`src/rtl/watch_fnd_ctrl.sv`:
```
// -----------------------------------------------------------------------------
// watch_fnd_ctrl
//
// Display back-end for the stopwatch/clock datapath. Takes the centisecond,
// second, minute and hour counters and drives a 4-digit common-anode
// 7-segment (FND) display by time-multiplexed scanning.
//
//   mode 0 : HH.MM   (digit3 digit2 . digit1 digit0)
//   mode 1 : SS.cc
//
// The field selected for editing blinks (blank while msec >= 50) and the
// centre dot (digit2 dp) is lit while msec < 50, giving a 1 Hz blink.
//
// Optional build macro:
//   FND_LEADING_BLANK_EN - when defined, the hour tens digit is blanked in
//                          mode 0 for hours 0..9. Undefined: leading zeros
//                          are always shown.
//
// Parameters:
//   SCAN_COUNT   clk cycles per digit slot (minimum 2)
//
// Ports:
//   clk          system clock
//   rst          asynchronous reset, active low
//   i_msec       centiseconds, valid 0..99
//   i_sec        seconds, valid 0..59
//   i_min        minutes, valid 0..59
//   i_hour       hours, valid 0..23
//   i_disp_mode  0 = HH.MM, 1 = SS.cc
//   i_edit_sel   edit select {hour, min, sec}; hour > min > sec priority
//   fnd_com      digit enables, active low, one-hot-low
//   fnd_data     segments {dp,g,f,e,d,c,b,a}, active low
// -----------------------------------------------------------------------------
module watch_fnd_ctrl #(
    parameter int unsigned SCAN_COUNT = 100_000
) (
    input  logic       clk,
    input  logic       rst,
    input  logic [6:0] i_msec,
    input  logic [5:0] i_sec,
    input  logic [5:0] i_min,
    input  logic [4:0] i_hour,
    input  logic       i_disp_mode,
    input  logic [2:0] i_edit_sel,
    output logic [3:0] fnd_com,
    output logic [7:0] fnd_data
);

    // -------------------------------------------------------------------------
    // Constants
    // -------------------------------------------------------------------------
    localparam int unsigned CW = (SCAN_COUNT > 2) ? $clog2(SCAN_COUNT) : 1;
    localparam logic [CW-1:0] CNT_MAX = CW'(SCAN_COUNT - 1);

    localparam logic [7:0] SEG_DASH  = 8'hBF;
    localparam logic [7:0] SEG_BLANK = 8'hFF;

    // -------------------------------------------------------------------------
    // Helper functions
    // -------------------------------------------------------------------------

    // Active-low segment pattern for a decimal digit; dp bit left dark.
    function automatic logic [7:0] seg_code(input logic [3:0] digit);
        logic [7:0] code;
        case (digit)
            4'd0:    code = 8'hC0;
            4'd1:    code = 8'hF9;
            4'd2:    code = 8'hA4;
            4'd3:    code = 8'hB0;
            4'd4:    code = 8'h99;
            4'd5:    code = 8'h92;
            4'd6:    code = 8'h82;
            4'd7:    code = 8'hF8;
            4'd8:    code = 8'h80;
            4'd9:    code = 8'h90;
            default: code = SEG_BLANK;
        endcase
        return code;
    endfunction

    // Tens digit of a field value. Quotients above 9 only arise for
    // out-of-range values, which are shown as a dash, so they saturate.
    function automatic logic [3:0] tens_of(input logic [6:0] value);
        logic [6:0] quot;
        quot = value / 7'd10;
        return (quot > 7'd9) ? 4'd9 : quot[3:0];
    endfunction

    // Ones digit of a field value (remainder is always 0..9).
    function automatic logic [3:0] ones_of(input logic [6:0] value);
        logic [6:0] rem;
        rem = value % 7'd10;
        return (rem > 7'd9) ? 4'd9 : rem[3:0];
    endfunction

    // -------------------------------------------------------------------------
    // Registers
    // -------------------------------------------------------------------------
    logic [CW-1:0] cnt_q;
    logic [1:0]    idx_q;
    logic [3:0]    com_q;
    logic [7:0]    data_q;

    // -------------------------------------------------------------------------
    // Combinational signals
    // -------------------------------------------------------------------------
    logic          tick_s;
    logic [1:0]    idx_d;
    logic [3:0]    com_d;
    logic [7:0]    data_d;

    logic [6:0]    hi_val_s;
    logic [6:0]    lo_val_s;
    logic          hi_oor_s;
    logic          lo_oor_s;
    logic [3:0]    hi_tens_s;
    logic [3:0]    hi_ones_s;
    logic [3:0]    lo_tens_s;
    logic [3:0]    lo_ones_s;

    logic          blink_off_s;
    logic          sel_hour_s;
    logic          sel_min_s;
    logic          sel_sec_s;
    logic          blank_hi_s;
    logic          blank_lo_s;
    logic          lead_blank_s;

    logic [7:0]    code_s;
    logic          dp_dark_s;
    logic          blank_s;

    assign tick_s = (cnt_q == CNT_MAX);
    assign idx_d  = idx_q + 2'd1;
    assign com_d  = ~(4'b0001 << idx_d);

    // Second half of each msec second: blinking fields go dark, dot goes dark.
    assign blink_off_s = (i_msec >= 7'd50);

    // Edit select priority hour > min > sec.
    assign sel_hour_s = i_edit_sel[2];
    assign sel_min_s  = i_edit_sel[1] & ~i_edit_sel[2];
    assign sel_sec_s  = i_edit_sel[0] & ~i_edit_sel[1] & ~i_edit_sel[2];

    // Field selection for the current display mode.
    always_comb begin
        hi_val_s   = 7'd0;
        lo_val_s   = 7'd0;
        hi_oor_s   = 1'b0;
        lo_oor_s   = 1'b0;
        blank_hi_s = 1'b0;
        blank_lo_s = 1'b0;
        if (i_disp_mode == 1'b0) begin
            hi_val_s   = {2'b00, i_hour};
            lo_val_s   = {1'b0, i_min};
            hi_oor_s   = (i_hour > 5'd23);
            lo_oor_s   = (i_min > 6'd59);
            blank_hi_s = sel_hour_s & blink_off_s;
            blank_lo_s = sel_min_s & blink_off_s;
        end else begin
            // msec is never editable, so only the high (sec) field can blink.
            hi_val_s   = {1'b0, i_sec};
            lo_val_s   = i_msec;
            hi_oor_s   = (i_sec > 6'd59);
            lo_oor_s   = (i_msec > 7'd99);
            blank_hi_s = sel_sec_s & blink_off_s;
            blank_lo_s = 1'b0;
        end
    end

    assign hi_tens_s = tens_of(hi_val_s);
    assign hi_ones_s = ones_of(hi_val_s);
    assign lo_tens_s = tens_of(lo_val_s);
    assign lo_ones_s = ones_of(lo_val_s);

`ifdef FND_LEADING_BLANK_EN
    assign lead_blank_s = (i_disp_mode == 1'b0) && !hi_oor_s && (i_hour < 5'd10);
`else
    assign lead_blank_s = 1'b0;
`endif

    // Segment data for the digit that becomes active at the next scan tick.
    always_comb begin
        code_s    = SEG_BLANK;
        dp_dark_s = 1'b1;
        blank_s   = 1'b0;
        case (idx_d)
            2'd0: begin
                code_s  = lo_oor_s ? SEG_DASH : seg_code(lo_ones_s);
                blank_s = blank_lo_s;
            end
            2'd1: begin
                code_s  = lo_oor_s ? SEG_DASH : seg_code(lo_tens_s);
                blank_s = blank_lo_s;
            end
            2'd2: begin
                code_s    = hi_oor_s ? SEG_DASH : seg_code(hi_ones_s);
                dp_dark_s = blink_off_s;
                blank_s   = blank_hi_s;
            end
            2'd3: begin
                code_s  = hi_oor_s ? SEG_DASH : seg_code(hi_tens_s);
                blank_s = blank_hi_s | lead_blank_s;
            end
            default: begin
                code_s    = SEG_BLANK;
                dp_dark_s = 1'b1;
                blank_s   = 1'b1;
            end
        endcase

        if (blank_s) begin
            data_d = SEG_BLANK;
        end else begin
            data_d = {dp_dark_s, code_s[6:0]};
        end
    end

    // Scan counter: free-running 0..SCAN_COUNT-1.
    always_ff @(posedge clk or negedge rst) begin
        if (!rst) begin
            cnt_q <= '0;
        end else if (tick_s) begin
            cnt_q <= '0;
        end else begin
            cnt_q <= cnt_q + {{(CW-1){1'b0}}, 1'b1};
        end
    end

    // Digit index and output registers, loaded together so enable and data
    // always switch on the same edge.
    always_ff @(posedge clk or negedge rst) begin
        if (!rst) begin
            idx_q  <= 2'd0;
            com_q  <= 4'b1111;
            data_q <= SEG_BLANK;
        end else if (tick_s) begin
            idx_q  <= idx_d;
            com_q  <= com_d;
            data_q <= data_d;
        end else begin
            idx_q  <= idx_q;
            com_q  <= com_q;
            data_q <= data_q;
        end
    end

    assign fnd_com  = com_q;
    assign fnd_data = data_q;

endmodule

```
`config.mk`:
```
export PLATFORM = ihp-sg13g2
export DESIGN_NAME = watch_fnd_ctrl
export DESIGN_NICKNAME = d
export VERILOG_FILES = /design/src/rtl/watch_fnd_ctrl.sv
export SDC_FILE = /design/constraint.sdc
export NUM_CORES = 1
export LEC_CHECK = 0
export BUFFER_PORTS_ARGS = -buffer_cell sg13g2_buf_2
export CAP_MARGIN = 20
export CORE_UTILIZATION = 55
export CTS_CLUSTER_DIAMETER = 100
export DETAILED_ROUTE_END_ITERATION = 16
export PLACE_DENSITY_LB_ADDON = 0.15
export SLEW_MARGIN = 10
export SYNTH_ARGS = -nofsm -noshare
export SYNTH_HDL_FRONTEND = slang
export SYNTH_SLANG_ARGS = --single-unit
```
`constraint.sdc`:
```
create_clock -name clk -period 1.95 [get_ports clk]
set_clock_uncertainty 0.05 [all_clocks]
set_input_delay 0.195 -clock clk [delete_from_list [all_inputs] [get_ports clk]]
set_output_delay 0.195 -clock clk [all_outputs]
set_load 0.01 [all_outputs]
```
==> flow_summary.toml, run 1 <==
[critical_path]
arrival_ns = 1.83
worst-setup-path-type = "input port to flip-flop"
crit_path_end_kind = "flip-flop"
critPathMaxFanout = 8
start_kind = "input port"
required_ns = 2.00

[synthesis]
syn_avg_cell_area_sq_um = 12.44
ys_seq_area_share_pct = 25.81
yosys.area_share.xor_xnor_pct = 5.674
synthesis.nets = 503
synth_cell_types = 35
synth-compound-area-share_pct = 20.25
muxShareOfSynthArea_pct = 2.467
yosysWarnings = 1
ys_ff_latch = 31
syn_inst = 473
synth_area_sq_um = 5884
synth_comb_area_leader = "simple AND/OR/NAND/NOR gates"
synth_simple_gate_area_share_pct = 34.75

[timing]
holdWs_ns = 0.1557
setup_ws_ns = 0.1695
fin_crit_ns = 1.781
tightest_slew_ns = 0.3004
drv_fanout = 0
rsz0062_at_grt = "false"
hold_viol_final = 0
maxSlewHeadroom_pct = 88.02
finalMaxSlewViolations = 0
fmax_mhz = 561.6
final.period_utilization_pct = 91.31
setup_violations = 0

[clocking]
insertion_delay_ns = 0.22
cts_num_sinks = 31
tritoncts = "built"
ctsHoldBuffers = 0
cts-resized-gates = 0
cts_made_buffers = 9
cts_setup_buffers = 0
clock_path_buffers = 2
cts_root_buffer = "buf_4"
clkSlewWorstSetupHoldPaths_ns = 0.04
htreeDepth = 3

[detailed_routing]
vias_per_cell = 6.525
wire_per_inst_microns = 23.00
drc = 0
dr.first_iter.drc_count = 289
totalWireLength_microns = 12300
ant_nets = 0
vias = 3491
dr.pass1.iters = 5

[power_and_ir_drop]
p_leak_nw = 263.8
vdd_drop_max_mv = 5.844
p_per_area_nw_per_um2 = 241.3

[finish]
diodes = 0
seq_area_sq_um = 1519
final_cell_area_sq_um = 6283
drive_gt1_share_pct = 13.27
layout_common_cells = "nand2_1, buf_2, o21ai_1, buf_1, nor2_1"
multi_input_area_sq_um = 3716
fillers = 567
nNetsFinal = 566
final_common_cell = "nand2_1"
syn2layout_area_growth_pct = 6.784

[global_routing]
grt_overflow = 0
grt_pass1_vias = 3455
grt_pass1_wl_microns = 20400
grt_antenna_before_repair = 0
grt_usage_pct = 8.911
grt_max_degree = 9

[outcome]
status = "complete, no violations"

[placed_design]
dp_slack_ns = -0.03778
gp_routability_congestion = 0.5089
port_buffers = 41
place_area_sq_um = 6147
dp_hpwl_microns = 10100

[floorplanning]
die_x_microns = 138.4
tap-cell-count = 0
core_area_sq_um = 10100
rows = 26
start_util_pct = 58.29
io_pins = 42
fp.dieArea_sq_um = 19160
die_height_microns = 138.4

[worst_hold_path]
hold_path_class = "input port to asynchronous set/reset pin"

[run]
maxCapViolations = 0
[cells by family (layout without fill, tap and decap cells)]
family,after synthesis,count (layout)
AOI/OAI and AO/OA,114,114
xor gates and xnor gates,23,23
buffers and inverters,68,130
DFF,31,31
muxes,8,8
and+or+nand+nor,229,229
[report_power, final]
| part | total, mW | internal, mW | switching (mW) |
|---|---|---|---|
| logic | 0.365 | 0.145 | 0.220 |
| clock network | 0.314 | 0.170 | 0.144 |
| registers | 0.837 | 0.835 | 0.00193 |
[critical path, stage by stage]
cell and delay, ns:
buf_2 0.10, buf_1 0.15, buf_2 0.15, buf_1 0.15, nand3_1 0.16, and4_1 0.14
o21ai_1 0.09, and3_1 0.24, mux2_1 0.20, nand3b_1 0.12, nand4_1 0.08, o21ai_1 0.06
[layer usage]
layer   track usage, %  wire length, microns  vias to the layer above
Metal1               -                     -                     1783
Metal2           23.25                  6283                     1591
Metal3           13.59                  5481                      117
Metal4               0                   538                        0
Metal5               0                     0                        -
[registers in the layout, indices dropped and copies added, names as in the netlist]
signal    cells
fnd_data      8
cnt_q        17
fnd_com       4
idx_q         2
[cells in the mapped netlist (all sizes together)]
master	count	share of area, %
nand2	54	6.8
nand2b	16	2.5
or4	2	0.49
xnor2	15	3.7
buf	38	8.2
xor2	8	2.0
nor4	11	2.0
nand4	8	1.5
nor3	16	2.5
nand3	25	3.9
nand3b	4	0.86
o21ai	41	6.3
a22oi	11	2.0
a221oi	17	4.2
dfrbpq	31	26
inv	30	2.8
nor2	39	5.0
a21o	8	1.7
and2	20	3.1
mux2	8	2.5
or3	1	0.22
a21oi	37	6.0
and4	4	0.99
and3	5	1.1
or2	8	1.2
nor2b	16	2.7
[final cells by class]
type                       count  area share [%]
inverter                      30           2.628
clock buffer                   9           2.079
timing repair buffer          90           11.90
clock inverter                 1         0.08663
sequential                    31           24.17
multi-input combinational    374           59.14
[final timing paths]
path / startpoint / end / slack (ns) / depth (start not counted)
worst max-delay path: i_disp_mode / fnd_data[6] / 0.17 / 12
worst min register to register: cnt_q[1] / cnt_q[1] / 0.23 / 1
min in group clk: cnt_q[1] / cnt_q[1] / 0.23 / 1
max in group asynchronous: rst / cnt_q[0] / 1.21 / 3
worst min-delay path: rst / idx_q[0] / 0.16 / 1
worst max register to register: cnt_q[2] / cnt_q[16] / 0.24 / 9
[stage by stage]
stage	setup TNS [ns]	instances	util [%]	power [mW]
6_report	0	535	62.24	1.516
5_1_grt	0	535	62.24	1.591
4_1_cts	0	535	62.24	1.515
3_5_place_dp	-0.07013	525	60.89	1.203
3_3_place_gp	-0.01320	525	60.89	1.199
2_1_floorplan	0	473	-	1.123
(Power assumes the default switching activity.)
==> inputs of run 2 (changes only) <==
ABC_AREA = 1   (was default)
==> run 2 against run 1 <==
  * Synthesized cell count fell by 17%
  * Sequential share of layout area is 1.7 points higher
  * Via count shrank 18%
  * Hold slack better by 0.0021 ns
  * Die area decreased by 16%
  * Largest cell class unchanged
  * Largest power group unchanged
  * Highest routed layer is now Metal5
==> flow_summary.toml, run 2 <==
[outcome]
status = "complete, no violations"

[synthesis]
netlist.area_leader.share_pct = 32.64
yosys.area_share.xor_xnor_pct = 4.056
synth_flop_cell = "dfrbpq_1"
yosysWarnings = 1
synth-compound-area-share_pct = 11.54
synth_cell_types = 30
muxShareOfSynthArea_pct = 0
ys_ff_latch = 31
ys_top_cells_by_count = "nand2_1, inv_1, nor2_1, dfrbpq_1, nand2_2"
syn_inst = 394
synthesis.nets = 424
yosysMostFrequentCell = "nand2_1"
syn_avg_cell_area_sq_um = 11.81
synth_area_leader_cell = "dfrbpq_1"
synth_simple_gate_area_share_pct = 41.11
ys_seq_area_share_pct = 32.64
synth_area_sq_um = 4652
synth_area_leaders = "dfrbpq_1, nand2_1, inv_1"
synth_comb_area_leader = "simple AND/OR/NAND/NOR gates"

[placed_design]
dp_slack_ns = -0.2186
gp_routability_congestion = 0.4676
port_buffers = 41
place_inst = 507
place_area_sq_um = 5489
dp_hpwl_microns = 7586

[finish]
drive_gt1_share_pct = 24.29
syn2layout_area_growth_pct = 26.40
nNetsFinal = 558
diodes = 0
final_cell_area_sq_um = 5880
regMostFlops = "cnt_q"
layout_common_cells = "buf_1, inv_1, nand2_1"
final_common_cell = "buf_1"
fin_util_pct = 73.78
final_cells = 527
largest_register_ffs = 17

[detailed_routing]
wire_per_inst_microns = 17.84
vias_per_cell = 5.435
ant_nets = 0
dr.first_iter.drc_count = 170
vias = 2864
totalWireLength_microns = 9401
drc = 0
dr.pass1.iters = 4

[critical_path]
r2r_slack_ns = 0.20
r2r_start = "cnt_q[0]"
reg2reg_to = "cnt_q[16]"
rr_worst_depth = 15
crit_path_end_kind = "flip-flop"
worst-setup-path-type = "input port to flip-flop"
arrival_ns = 1.98
start_kind = "input port"
critPathMaxFanout = 5
required_ns = 1.98

[timing]
finalMaxSlewViolations = 0
setup_ws_ns = 0.007432
setup_violations = 0
finalSetupTns_ns = 0
fin_crit_ns = 1.943
rsz0062_at_grt = "true"
tightest_slew_ns = 0.4050
final.period_utilization_pct = 99.62
maxSlewHeadroom_pct = 83.85
fmax_mhz = 514.8
drv_fanout = 0
hold_viol_final = 0
holdWs_ns = 0.1578

[floorplanning]
core_area_sq_um = 7971
die_x_microns = 127.0
fp.dieArea_sq_um = 16120
tap-cell-count = 0
start_util_pct = 58.37
io_pins = 42
die_height_microns = 127.0
rows = 23

[clocking]
tritoncts = "built"
clkSlewWorstSetupHoldPaths_ns = 0.04
clock_path_buffers = 2
cts_made_buffers = 9
insertion_delay_ns = 0.21
cts_num_sinks = 31
cts_root_buffer = "buf_4"
htreeDepth = 3
ctsHoldBuffers = 0

[global_routing]
grt_overflow = 0
busiest_layer = "Metal2"
grt_pass1_vias = 2783
grt_usage_pct = 8.155
grt_max_degree = 9
grt_antenna_before_repair = 0
grt_util_metal2_pct = 20.49
use_metal3_pct = 12.99
grt_util_metal4_pct = 0
grt_pass1_wl_microns = 15270

[power_and_ir_drop]
p_leak_nw = 157.3
p_int_mw = 1.177
p_switching_mw = 0.3744
vdd_drop_max_mv = 2.985
power.share.clock_pct = 20.1
combPwrFrac_pct = 26.6
p_per_area_nw_per_um2 = 263.9
switching_share_pct = 24.12
seqPwrFrac_pct = 53.3
total_power_mw = 1.552

[worst_hold_path]
hold_path_class = "input port to asynchronous set/reset pin"

[run]
maxCapViolations = 0
==> run 2: cell types whose count changed after synthesis, sizes merged, moves of 7 or more <==
cell / previous run / this run
buf: 38 / 4
a221oi: 17 / 0
a22oi: 11 / 2
inv: 30 / 69
nand2: 54 / 105
o21ai: 41 / 28
and2: 20 / 2
a21oi: 37 / 25
mux2: 8 / 0
nand3: 25 / 18
a21o: 8 / 1
xnor2: 15 / 8
==> run 2: cells by family (layout without fill, tap and decap cells) <==
logic type             count (synthesis)  after routing
XOR/XNOR                              13             13
AND/OR/NAND/NOR                      221            221
flip-flops                            31             31
buffers and inverters                 73            206
AO/OA/AOI/OAI                         56             56
==> run 2: area by class of cell <==
type                            instances  area [sq um]
Sequential cell                        31          1519
Fill cell                             423          2090
Multi-Input combinational cell        290          2758
Timing Repair Buffer                  127          1074
Inverter                               69         393.7
Clock inverter                          1         5.443
Clock buffer                            9         130.6
==> run 2: worst max path at each step <==
stage,start,endpoint,slack [ns],cells after the start
floorplan,i_disp_mode,fnd_data[3],-0.01,26
global placement,i_disp_mode,fnd_data[1],-0.15,21
detailed placement,i_disp_mode,fnd_data[1],-0.22,24
CTS,i_disp_mode,fnd_data[6],0.02,25
global route,i_disp_mode,fnd_data[4],-0.11,19
finish,i_disp_mode,fnd_data[4],0.007,19
==> run 2: power by group through the flow <==
stage          logic (mW)  clock network (mW)  registers, mW
2_1_floorplan       0.231                   0          0.836
3_3_place_gp        0.356                   0          0.836
3_5_place_dp        0.366                   0          0.836
4_1_cts             0.367               0.319          0.827
5_1_grt             0.462               0.346          0.826
6_report            0.413               0.312          0.827
==> run 2: what timing repair did <==
item,CTS,global route
pin swaps,0,18
setup buffers,0,10
gates cloned,0,0
resized for setup,1,36
endpoints found under the hold margin,0,0
setup endpoints to repair,1,10
==> run 2: worst max-delay path, stage by stage <==
cell and delay [ns]:
buf_16 0.06, nand2_1 0.04, and2_2 0.12, a21oi_2 0.03
o21ai_1 0.14, nand2_1 0.13, nand2_2 0.06, nand2_2 0.07
xor2_1 0.14, nand2_2 0.08, nand2_2 0.04, nand2_2 0.07
xor2_1 0.15, buf_1 0.11, nand2_1 0.03, a21oi_1 0.06
nor4_1 0.27, nand2_2 0.11, o21ai_1 0.05
==> run 2: routing by layer <==
| metal | share of wire [%] | routed length, microns | up-vias |
|---|---|---|---|
| Metal5 | 0.043 | 4 | - |
| Metal4 | 3.1 | 287 | 2 |
| Metal3 | 43 | 4030 | 84 |
| Metal2 | 54 | 5078 | 1241 |
| Metal1 | - | - | 1537 |
==> inputs of run 3 (changes only) <==
ABC_AREA = 0   (was 1)
CORE_MARGIN = 17   (was default)
==> run 3 against run 2 <==
  * Die area increased by 17%
  * Clock power barely moved
  * Sequential power rose by 1%
  * Clock-buffer cell count unchanged
  * Hold slack better by 0.0039 ns
  * Non-clock buffer count shrank 38
  * Via count rose by 20%
  * Core utilization decreased by 12 points
  * Largest cell class unchanged
==> flow_summary.toml, run 3 (synthesis results as in run 1) <==
[clocking]
tritoncts = "built"
cts_setup_buffers = 0
clkSlewWorstSetupHoldPaths_ns = 0.04
cts_num_sinks = 31
cts-resized-gates = 0
clock_path_buffers = 2
cts_made_buffers = 9
cts_root_buffer = "buf_4"
ctsHoldBuffers = 0
insertion_delay_ns = 0.21
htreeDepth = 3

[timing]
maxSlewHeadroom_pct = 88.22
rsz0062_at_grt = "false"
drv_fanout = 0
final.period_utilization_pct = 91.92
finalMaxSlewViolations = 0
holdWs_ns = 0.1617
tightest_slew_ns = 0.2954
hold_viol_final = 0
finalSetupTns_ns = 0
setup_violations = 0
fin_crit_ns = 1.792
fmax_mhz = 557.9

[placed_design]
gp_routability_congestion = 0.4713
port_buffers = 41
dp_hpwl_microns = 10170
place_area_sq_um = 6125

[finish]
fillers = 594
final_cell_area_sq_um = 6269
nNetsFinal = 565
largest_register_ffs = 17
fin_util_pct = 62.10
regMostFlops = "cnt_q"
syn2layout_area_growth_pct = 6.537
diodes = 0
drive_gt1_share_pct = 13.11
final_common_cell = "nand2_1"
layout_common_cells = "nand2_1, buf_2, o21ai_1, buf_1, nor2_1"

[global_routing]
grt_antenna_before_repair = 0
grt_overflow = 0
grt_pass1_wl_microns = 20680
grt_usage_pct = 9.102
grt_max_degree = 9
grt_pass1_vias = 3453

[floorplanning]
die_x_microns = 137.4
fp.dieArea_sq_um = 18890
die_height_microns = 137.4
rows = 26
tap-cell-count = 0
io_pins = 42
core_area_sq_um = 10100
start_util_pct = 58.29

[detailed_routing]
drt-metal2-wl_microns = 6605
dr_wl_metal4_microns = 463
dr.first_iter.drc_count = 311
totalWireLength_microns = 12450
dr.pass1.iters = 4
wire_per_inst_microns = 23.31
vias = 3448
ant_nets = 0
drc = 0
vias_per_cell = 6.457
metal3_length_microns = 5377

[critical_path]
arrival_ns = 1.82
critPathMaxFanout = 8
start_kind = "input port"
rr_worst_depth = 9
worst-setup-path-type = "input port to flip-flop"
crit_path_end_kind = "flip-flop"
required_ns = 1.98

[power_and_ir_drop]
total_power_mw = 1.513
p_leak_nw = 260.7
vdd_drop_max_mv = 2.230
p_per_area_nw_per_um2 = 241.3

[outcome]
status = "complete, no violations"

[run]
maxCapViolations = 0

[worst_hold_path]
hold_path_class = "input port to asynchronous set/reset pin"
[run 3: per-layer routing]
metal,vias up,share of wire (%),track usage [%]
Metal2,1573,53,24.28
Metal5,-,0,0
Metal3,94,43,13.37
Metal1,1781,-,-
Metal4,0,3.7,0.1463
[run 3: path summary, 6_finish.rpt]
| check | to | from | slack, ns |
|---|---|---|---|
| setup / recovery | fnd_data[6] | i_disp_mode | 0.16 |
| hold / removal | idx_q[0] | rst | 0.16 |
| setup reg to reg | cnt_q[16] | cnt_q[0] | 0.26 |
| hold reg to reg | cnt_q[1] | cnt_q[1] | 0.23 |
| max in group asynchronous | cnt_q[4] | rst | 1.20 |
| min in group clk | cnt_q[1] | cnt_q[1] | 0.23 |
[run 3: per-stage QoR]
stage	instances	setup slack, ns
floorplan	473	0.3356
global placement	523	-0.01155
detailed placement	523	-0.05539
CTS	533	0.1676
global route	534	0.04206
finish	534	0.1576
[run 3: where the power goes]
part | internal (mW) | switching, mW | total, mW
registers | 0.835 | 0.00166 | 0.837
logic | 0.145 | 0.220 | 0.365
clock network | 0.170 | 0.140 | 0.310
total | 1.15 | 0.362 | 1.51
[run 3: final cells by class]
cell class,instances,area [sq um],area share [%]
multi-input combinational,374,3716,59.28
timing repair buffer,89,733.0,11.69
clock inverter,1,5.443,0.08683
sequential,31,1519,24.23
inverter,30,165.1,2.634
clock buffer,9,130.6,2.084
[run 3: worst max-delay path, stage by stage]
cell and delay [ns]:
buf_2 0.10, buf_1 0.14, buf_2 0.15, buf_1 0.15
nand3_1 0.17, and4_1 0.13, o21ai_1 0.09, and3_1 0.24
mux2_1 0.15, nand3b_1 0.08, nand4_1 0.12, o21ai_1 0.10
